$ cat config.mk
export PLATFORM = asap7
export DESIGN_NAME = goertzel_bin_engine
export DESIGN_NICKNAME = d
export VERILOG_FILES = /design/src/rtl/goertzel_bin_engine.sv
export SDC_FILE = /design/constraint.sdc
export NUM_CORES = 2
export LEC_CHECK = 0
export BUFFER_PORTS_ARGS = -buffer_cell BUFx3_ASAP7_75t_R
export CAP_MARGIN = 20
export CORE_UTILIZATION = 33
export CORNER = TC
export CTS_BUF_LIST = BUFx8_ASAP7_75t_R
export CTS_CLUSTER_SIZE = 12
export DETAILED_ROUTE_END_ITERATION = 10
export GPL_TIMING_DRIVEN = 0
export PLACE_DENSITY_LB_ADDON = 0.1
export SETUP_SLACK_MARGIN = 15.0
export SYNTH_ARGS = -nofsm -noshare
export SYNTH_HDL_FRONTEND = slang
export SYNTH_SLANG_ARGS = --single-unit
$ cat constraint.sdc
# times in ps, capacitances in fF
create_clock -name sys_clk -period 1791 [get_ports sys_clk]
set_input_delay 358.2 -clock sys_clk [delete_from_list [all_inputs] [get_ports sys_clk]]
set_output_delay 358.2 -clock sys_clk [all_outputs]
set_load 1 [all_outputs]
$ cat src/rtl/goertzel_bin_engine.sv
// -----------------------------------------------------------------------------
// goertzel_bin_engine
//
// Single-bin Goertzel engine. For each processing block it requests one
// sin/cos coefficient pair from the upstream feeder, captures it, runs the
// second-order Goertzel recursion over N_SAMPLES qualified samples, and then
// emits the complex bin result with a one-cycle valid strobe.
//
// Ports:
//   sys_clk    : system clock, rising edge
//   rst        : synchronous active-high reset
//   enable     : level; blocks run back to back while high
//   coeffs_rq  : one-cycle coefficient request to the feeder
//   d_ready    : feeder acknowledge (only honoured while waiting for it)
//   sin_in     : sin(w), signed Q1.14
//   cos_in     : cos(w), signed Q1.14
//   smp_in     : signed sample
//   smp_valid  : sample qualifier
//   smp_drop   : registered pulse for a valid sample seen outside accumulation
//   re_out     : real part of the bin result
//   im_out     : imaginary part of the bin result
//   res_valid  : one-cycle result strobe; re_out/im_out hold until the next
//   busy       : high whenever the engine is not idle
// -----------------------------------------------------------------------------
module goertzel_bin_engine #(
    parameter int D_W       = 16,
    parameter int ACC_W     = 32,
    parameter int N_SAMPLES = 205,
    parameter int CNT_W     = 8
) (
    input  logic             sys_clk,
    input  logic             rst,
    input  logic             enable,
    output logic             coeffs_rq,
    input  logic             d_ready,
    input  logic [D_W-1:0]   sin_in,
    input  logic [D_W-1:0]   cos_in,
    input  logic [D_W-1:0]   smp_in,
    input  logic             smp_valid,
    output logic             smp_drop,
    output logic [ACC_W-1:0] re_out,
    output logic [ACC_W-1:0] im_out,
    output logic             res_valid,
    output logic             busy
);

    localparam int PROD_W = D_W + ACC_W;
    // Coefficients are Q1.14: a shift of FRAC_W scales by cos(w), while the
    // recursion needs 2*cos(w), hence one bit less of shift there.
    localparam int FRAC_W = 14;
    localparam logic [CNT_W-1:0] LAST_CNT = CNT_W'(N_SAMPLES - 1);

    typedef enum logic [2:0] {
        S_IDLE, S_REQ, S_WAIT, S_LATCH, S_ACC, S_FIN1, S_FIN2
    } state_t;

    state_t                  state_q, state_d;
    logic signed [D_W-1:0]   sin_q, sin_d, cos_q, cos_d;
    logic signed [ACC_W-1:0] s1_q, s1_d, s2_q, s2_d;
    logic signed [ACC_W-1:0] pc_q, pc_d, ps_q, ps_d;
    logic [ACC_W-1:0]        re_q, re_d, im_q, im_d;
    logic [CNT_W-1:0]        cnt_q, cnt_d;
    logic                    coeffs_rq_q, coeffs_rq_d;
    logic                    smp_drop_q, smp_drop_d;
    logic                    res_valid_q, res_valid_d;
    logic                    busy_q, busy_d;

    // Full-width signed products; operands are sign-extended to PROD_W so the
    // low PROD_W bits of each product are exact.
    logic signed [PROD_W-1:0] cos_ext, sin_ext, s1_ext, s2_ext;
    logic signed [PROD_W-1:0] fb_sh, pc_sh, ps_sh;
    logic [ACC_W-1:0]         x_ext, s0;
    logic                     unused_prod_hi;

    always_comb begin
        cos_ext = {{ACC_W{cos_q[D_W-1]}}, cos_q};
        sin_ext = {{ACC_W{sin_q[D_W-1]}}, sin_q};
        s1_ext  = {{D_W{s1_q[ACC_W-1]}}, s1_q};
        s2_ext  = {{D_W{s2_q[ACC_W-1]}}, s2_q};
        fb_sh   = (cos_ext * s1_ext) >>> (FRAC_W - 1);
        pc_sh   = (cos_ext * s2_ext) >>> FRAC_W;
        ps_sh   = (sin_ext * s2_ext) >>> FRAC_W;
        x_ext   = {{(ACC_W-D_W){smp_in[D_W-1]}}, smp_in};
        // Sums wrap in ACC_W bits by design; no saturation.
        s0      = x_ext + fb_sh[ACC_W-1:0] - s2_q;
    end

    // Upper product bits are discarded by the truncation to ACC_W.
    assign unused_prod_hi = ^{fb_sh[PROD_W-1:ACC_W], pc_sh[PROD_W-1:ACC_W],
                              ps_sh[PROD_W-1:ACC_W]};

    always_comb begin
        // NOTE: every signal gets a default first so no path leaves it unassigned, which would infer a latch.
        state_d     = state_q;
        sin_d       = sin_q;
        cos_d       = cos_q;
        s1_d        = s1_q;
        s2_d        = s2_q;
        pc_d        = pc_q;
        ps_d        = ps_q;
        re_d        = re_q;
        im_d        = im_q;
        cnt_d       = cnt_q;
        res_valid_d = 1'b0;

        case (state_q)
            S_IDLE:  if (enable) state_d = S_REQ;
            S_REQ:   state_d = S_WAIT;
            S_WAIT:  if (d_ready) state_d = S_LATCH;
            // Capture one edge after d_ready to cover the feeder's BRAM latency.
            S_LATCH: begin
                sin_d   = sin_in;
                cos_d   = cos_in;
                s1_d    = '0;
                s2_d    = '0;
                cnt_d   = '0;
                state_d = S_ACC;
            end
            S_ACC: begin
                if (smp_valid) begin
                    s2_d  = s1_q;
                    s1_d  = s0;
                    cnt_d = cnt_q + CNT_W'(1);
                    if (cnt_q == LAST_CNT) state_d = S_FIN1;
                end
            end
            S_FIN1: begin
                pc_d    = pc_sh[ACC_W-1:0];
                ps_d    = ps_sh[ACC_W-1:0];
                state_d = S_FIN2;
            end
            S_FIN2: begin
                re_d        = s1_q - pc_q;
                im_d        = ps_q;
                res_valid_d = 1'b1;
                state_d     = enable ? S_REQ : S_IDLE;
            end
            default: state_d = S_IDLE;
        endcase

        // Registered from the next state so the request lines up with REQ.
        coeffs_rq_d = (state_d == S_REQ);
        busy_d      = (state_d != S_IDLE);
        smp_drop_d  = smp_valid && (state_q != S_ACC);
    end

    // NOTE: sequential state uses non-blocking assignments so every flop samples pre-edge values.
    always_ff @(posedge sys_clk) begin
        if (rst) begin
            state_q     <= S_IDLE;
            sin_q       <= '0;
            cos_q       <= '0;
            s1_q        <= '0;
            s2_q        <= '0;
            pc_q        <= '0;
            ps_q        <= '0;
            re_q        <= '0;
            im_q        <= '0;
            cnt_q       <= '0;
            coeffs_rq_q <= 1'b0;
            smp_drop_q  <= 1'b0;
            res_valid_q <= 1'b0;
            busy_q      <= 1'b0;
        end else begin
            state_q     <= state_d;
            sin_q       <= sin_d;
            cos_q       <= cos_d;
            s1_q        <= s1_d;
            s2_q        <= s2_d;
            pc_q        <= pc_d;
            ps_q        <= ps_d;
            re_q        <= re_d;
            im_q        <= im_d;
            cnt_q       <= cnt_d;
            coeffs_rq_q <= coeffs_rq_d;
            smp_drop_q  <= smp_drop_d;
            res_valid_q <= res_valid_d;
            busy_q      <= busy_d;
        end
    end

    assign coeffs_rq = coeffs_rq_q;
    assign smp_drop  = smp_drop_q;
    assign re_out    = re_q;
    assign im_out    = im_q;
    assign res_valid = res_valid_q;
    assign busy      = busy_q;

endmodule
=== Yosys cells after proc, flatten, opt, wreduce, memory -nomap -nowiden ===
Cells that the tools add are included.

* Add/subtract/negate cells: 4
* Multipliers: 3
* Divide/modulo/power cells: 0
* Order comparisons: 0
* Equality and inequality tests: 10
* Shift-type cells: 0
* Mux-type cells: 13
* Bitwise operators: 0
* Reduce and logical (&&, ||, !) cells: 5

{| class="wikitable"
|+ Operators with widths
! kind !! number
|-
| 32-bit case mux with 2 select lines || 2
|-
| 16-bit by 32-bit multiplier with 46-bit output || 2
|-
| 32-bit 2-to-1 mux || 2
|-
| 32-bit subtractor || 2
|-
| 16-bit by 32-bit multiplier with 45-bit output || 1
|-
| 32-bit adder || 1
|-
| 3-bit case mux with 7 select lines || 1
|-
| 8-bit case mux with 2 select lines || 1
|-
| 3-bit 2-to-1 mux || 4
|-
| 3-bit equality test (second input constant) || 3
|-
| 8-bit by 1-bit adder with 8-bit output (second input constant) || 1
|-
| 8-bit equality test (second input constant) || 1
|-
| 8-bit 2-to-1 mux || 1
|-
| 3-bit by 1-bit equality test with 1-bit output (second input constant) || 2
|-
| 3-bit by 2-bit equality test with 1-bit output (second input constant) || 2
|-
| 3-bit zero test || 1
|-
| 3-bit inequality test (second input constant) || 1
|-
| 3-bit nonzero test || 1
|-
| 1-bit 2-to-1 mux || 2
|-
| 2-bit inequality test (second input constant) || 1
|-
| 2-bit AND reduction || 1
|-
| 2-bit nonzero test || 1
|-
| 1-bit logical AND || 1
|}

* Register bits after elaboration: 239
* Latch bits: 0
* Memory bits (writable): 0
* Bits in read-only memories: 0
* Input bits: 53
* Output and inout bits: 68
* Word-level logic and storage cells: 49
* Memories: 0

=== Longest topological paths before layout ===
* Depth after elaboration: 5
* Depth in mapped cells: 44
* Gate-level depth less buffers: 40

=== Least setup slack after synthesis ===
No wires, ideal clock.

* Path type: reg-to-reg
* Start: register cos_q[1]
* End: register s1_q[30]
* Library setup time: 17.3 ps
* Arrival time: 1,444.6 ps
* Data required time: 1,773.7 ps
* Path slack: 329.1 ps
* Stages on the path, launching flop included: 42
* Path buffers: 3
* Period minus slack after synthesis: 1,461.9 ps
* Path through: DFFHQNx1 BUFx2 BUFx2 BUFx2 NOR2x1 FAx1 XNOR2x2 NOR2x1 FAx1 INVx1 OA211x2 NOR2x1 FAx1 INVx1 AO22x1 AO21x1 AO21x1 AO31x2 [6 not listed] FAx1 OA22x2 AO222x2 AO221x1 AO22x1 AO221x1 OA211x2 OA211x2 OA22x2 AO21x1 AO221x1 AND4x1 AO21x1 AND2x2 AO21x1 XNOR2x2 OAI22x1 AND2x2

* Cells in the longest elaborated chain, start to end: 5

{| class="wikitable"
|+ RTL lines
! item !! RTL line !! source
|-
| start: declaration || 58 || <nowiki>logic signed [D_W-1:0] sin_q, sin_d, cos_q, cos_d;</nowiki>
|-
| start signal: assignment || 167 || <nowiki>cos_q <= cos_d;</nowiki>
|-
| 16-bit by 32-bit multiplier with 45-bit output || 80 || <nowiki>fb_sh = (cos_ext * s1_ext) >>> (FRAC_W - 1);</nowiki>
|-
| 32-bit adder || 85 || <nowiki>s0 = x_ext + fb_sh[ACC_W-1:0] - s2_q;</nowiki>
|-
| 32-bit subtractor || 85 ||
|-
| 32-bit 2-to-1 mux || 120 || <nowiki>if (smp_valid) begin</nowiki>
|-
| 32-bit case mux with 2 select lines || 106 || <nowiki>case (state_q)</nowiki>
|-
| end signal: assignment || 153 || <nowiki>s1_q <= '0;</nowiki>
|-
| end signal: assignment || 168 || <nowiki>s1_q <= s1_d;</nowiki>
|-
| end: declaration || 59 || <nowiki>logic signed [ACC_W-1:0] s1_q, s1_d, s2_q, s2_d;</nowiki>
|}

No other way between the ends. The select of a mux whose other input is x is not followed.
A chain may end at the register's enable or synchronous reset.

=== Worst setup path in the final report ===
* Start: register cos_q[5]
* End: register s1_q[28]

The elaborated chain is that of the path after synthesis.

==> qor.yml <==
power:
  peakVddDrop_mv: 0.397
  clockPowerShare_pct: 31.7
  leakage_nw: 966
  intPower_w: 0.000289
  share_comb_of_total_power_pct: 31.2
  p_sw_w: 0.000150
  powerDensity_nw_per_um2: 473
  p_sw_share_pct: 34.1
  p_seq_share_pct: 37.1
global_routing:
  track_usage_pct: 12.0
  grt_pass1_wl_mm: 41.2
  grt_pass1_vias: 60400
  grt_max_degree: 12
  overflow: 0
die:
  die_h_um: 54.1
  ioPinCount: 121
  core_um2: 2700
  start_util_pct: 33.2
  chipWidth_um: 54.1
  die-area_um2: 2920
  rows: 192
clocking:
  cts_resized: 0
  clock_path_buffers: 3
  ctsHtreeMaxLevel: 2
  clk_pin_slew_ps: 18
  cts_buffers: 34
  cts_tree: "done"
  root_buffer: "BUFx8"
  cts.sinks: 239
  clkLatencyLatePin_ps: 96
route:
  route.layer.m2.wl_mm: 10.8
  wl_per_cell_um: 3.18
  routed_wl_mm: 29.1
  drc_errors: 0
  wl_m4_mm: 2.39
  maxUsedRoutingLayer: "M7"
  routed-wl-m3_mm: 15.2
  vias: 65200
  drt_iter0_drc: 1405
  viasPerCell: 7.13
  first_pass_iters: 4
  drtAntennaViolNets: 0
timing:
  layout_setup_ws_ps: 82.3
  min_period_ps: 1709
  fmax_mhz: 585
  hold_viol: 0
  worstMarginPinSlew_ps: 209
  whs_ps: 66.6
  slew-limit-headroom_pct: 34.8
  fin_tns_setup_ps: 0
  setup_viol: 0
  finalCritPeriodShare_pct: 95.4
  slew_viol_final: 0
  rsz0062_at_grt: "false"
  finClkSkew_ps: 9.49
finish:
  layout.cells.non_filler: 9144
  fillers: 14500
  nNetsFinal: 9972
  drive_gt1_share_pct: 26.3
  antenna_cells: 0
  area_delta_synth_final_pct: 3.93
worst_setup_path:
  cpMostUsedCell: "AO21x1"
  arrival_ps: 1787
  max_stage_delay_ps: 95
  setup.worst_path.class: "register to register"
  slowest_stage: "FAx1"
  crit_fanout: 10
  crit_required_ps: 1869
  endpoint_kind: "register"
  cp-start-kind: "register"
placed_design:
  routabilityCongestion: 0.595
  placed_cells: 9090
  numPortBuffers: 119
  pre_cts_slack_ps: 58.4
  dp_hpwl_mm: 24.8
yosys:
  synthTopCellsByArea: "FAx1, NOR2x1, INVx1"
  mappedNetlistArea_um2: 894
  ys_types: 42
  seq_area_frac_synth_pct: 7.79
  synth_top_area_share_pct: 31.2
  yosys_warnings: 1
  synthTopCellsByCount: "INVx1, NOR2x1, FAx1"
  synth_most_common_cell: "INVx1"
  yosysTopAreaCell: "FAx1"
  syn_inst: 8393
  syn_avg_cell_area_um2: 0.107
  async_flop_share_pct: 0
  synth_nets: 9815
  ys.flop_type: "DFFHQNx1"
  synth.ff_latch_count: 239
flow_run:
  maxCapViolCount: 0
min_path:
  hp-class: "register to register"
run_status:
  status: "completed"
## cell usage in the layout (no fill, tap or decap), types with 8 or more instances in the layout
master	count
OA21x2	193
INVx1	2481
BUFx2	495
AO32x1	9
XOR2x2	206
AO22x1	17
OA211x2	187
AOI21x1	24
AO221x1	17
NOR2x1	1418
AND4x1	17
FAx1	1369
OAI22x1	19
OR3x1	173
DFFHQNx1	239
AND3x1	99
MAJx2	177
AO21x1	105
XNOR2x2	340
OR4x1	37
AND5x1	8
AND2x2	205
NAND2x1	231
BUFx8	36
OA31x2	9
OA22x2	15
OAI21x1	21
OR2x2	245
BUFx3	123
## worst paths after layout
kind                                              start                 endpoint  slack, ps  depth (start not counted)
worst min register to register  re_out[30]$_SDFFE_PP0P_  re_out[30]$_SDFFE_PP0P_         67                          2
worst max-delay path              cos_q[5]$_SDFFE_PP0P_    s1_q[28]$_SDFFE_PP0P_         82                         42
worst max register to register    cos_q[5]$_SDFFE_PP0P_    s1_q[28]$_SDFFE_PP0P_         82                         42
worst min-delay path            re_out[30]$_SDFFE_PP0P_  re_out[30]$_SDFFE_PP0P_         67                          2
## metal layers
metal	track usage, %	vias to the layer above
M7	0.192	-
M6	0.215	2
M5	1.54	2
M4	2.47	267
M3	26.2	3433
M2	27.4	40100
M1	-	21400
## logic make-up after synthesis
| kind of cell | after synthesis | synth area share, % |
|---|---|---|
| fa+ha+maj | 1546 | 33.8 |
| compound gates | 644 | 8.28 |
| xor+xnor | 549 | 9.85 |
| flops | 239 | 7.79 |
| simple gates | 2444 | 24.1 |
| buf+inv | 2971 | 16.2 |
## worst max-delay path, delay by kind of cell (launching register included)
kind                     cells  cell delay (ps)
XOR/XNOR                     3              115
AND/OR/NAND/NOR              9              284
adder cells (fa/ha/maj)      7              434
buffers and inverters        7              326
AO/OA/AOI/OAI               16              437
flip-flops                   1               50
## area by class of cell
cell class                 instances  area, µm²  share of cell area (%)
sequential                       239       69.7                    7.50
timing repair buffer             121       10.6                    1.14
inverter                        2473        108                    11.6
tap                              578       16.9                    1.81
buffer                           498       36.4                    3.92
clock buffer                      36       6.30                   0.678
clock inverter                    16       1.43                   0.154
multi-input combinational       5183        680                    73.2
## power by group through the flow
stage / clock network, W / registers [W] / logic [W]
6_report: 0.000139 / 0.000163 / 0.000137
5_1_grt: 0.000147 / 0.000163 / 0.000143
4_1_cts: 0.000140 / 0.000163 / 0.000138
3_5_place_dp: 0 / 0.000168 / 0.000138
3_3_place_gp: 0 / 0.000168 / 0.000137
2_1_floorplan: 0 / 0.000168 / 0.000110
## flip-flops by register name (all words and copies together), names as in the netlist
name / flops
res_valid: 1
state_q: 3
smp_drop: 1
sin_q: 16
coeffs_rq: 1
im_out: 32
s2_q: 32
cnt_q: 8
s1_q: 32
cos_q: 16
busy: 1
re_out: 32
pc_q: 32
ps_q: 32
## what timing repair did
item	4_1_cts	5_1_grt
hold buffers	0	0
setup buffers	0	2
endpoints found under the setup margin	0	2
## metrics by stage
| stage | area (µm²) | util [%] | power (W) |
|---|---|---|---|
| floorplan | 894 | - | 0.000278 |
| global placement | 922 | 34.2 | 0.000306 |
| detailed placement | 922 | 34.2 | 0.000306 |
| CTS | 929 | 34.5 | 0.000441 |
| global route | 930 | 34.5 | 0.000452 |
| finish | 930 | 34.5 | 0.000440 |
(Power assumes the default switching activity.)
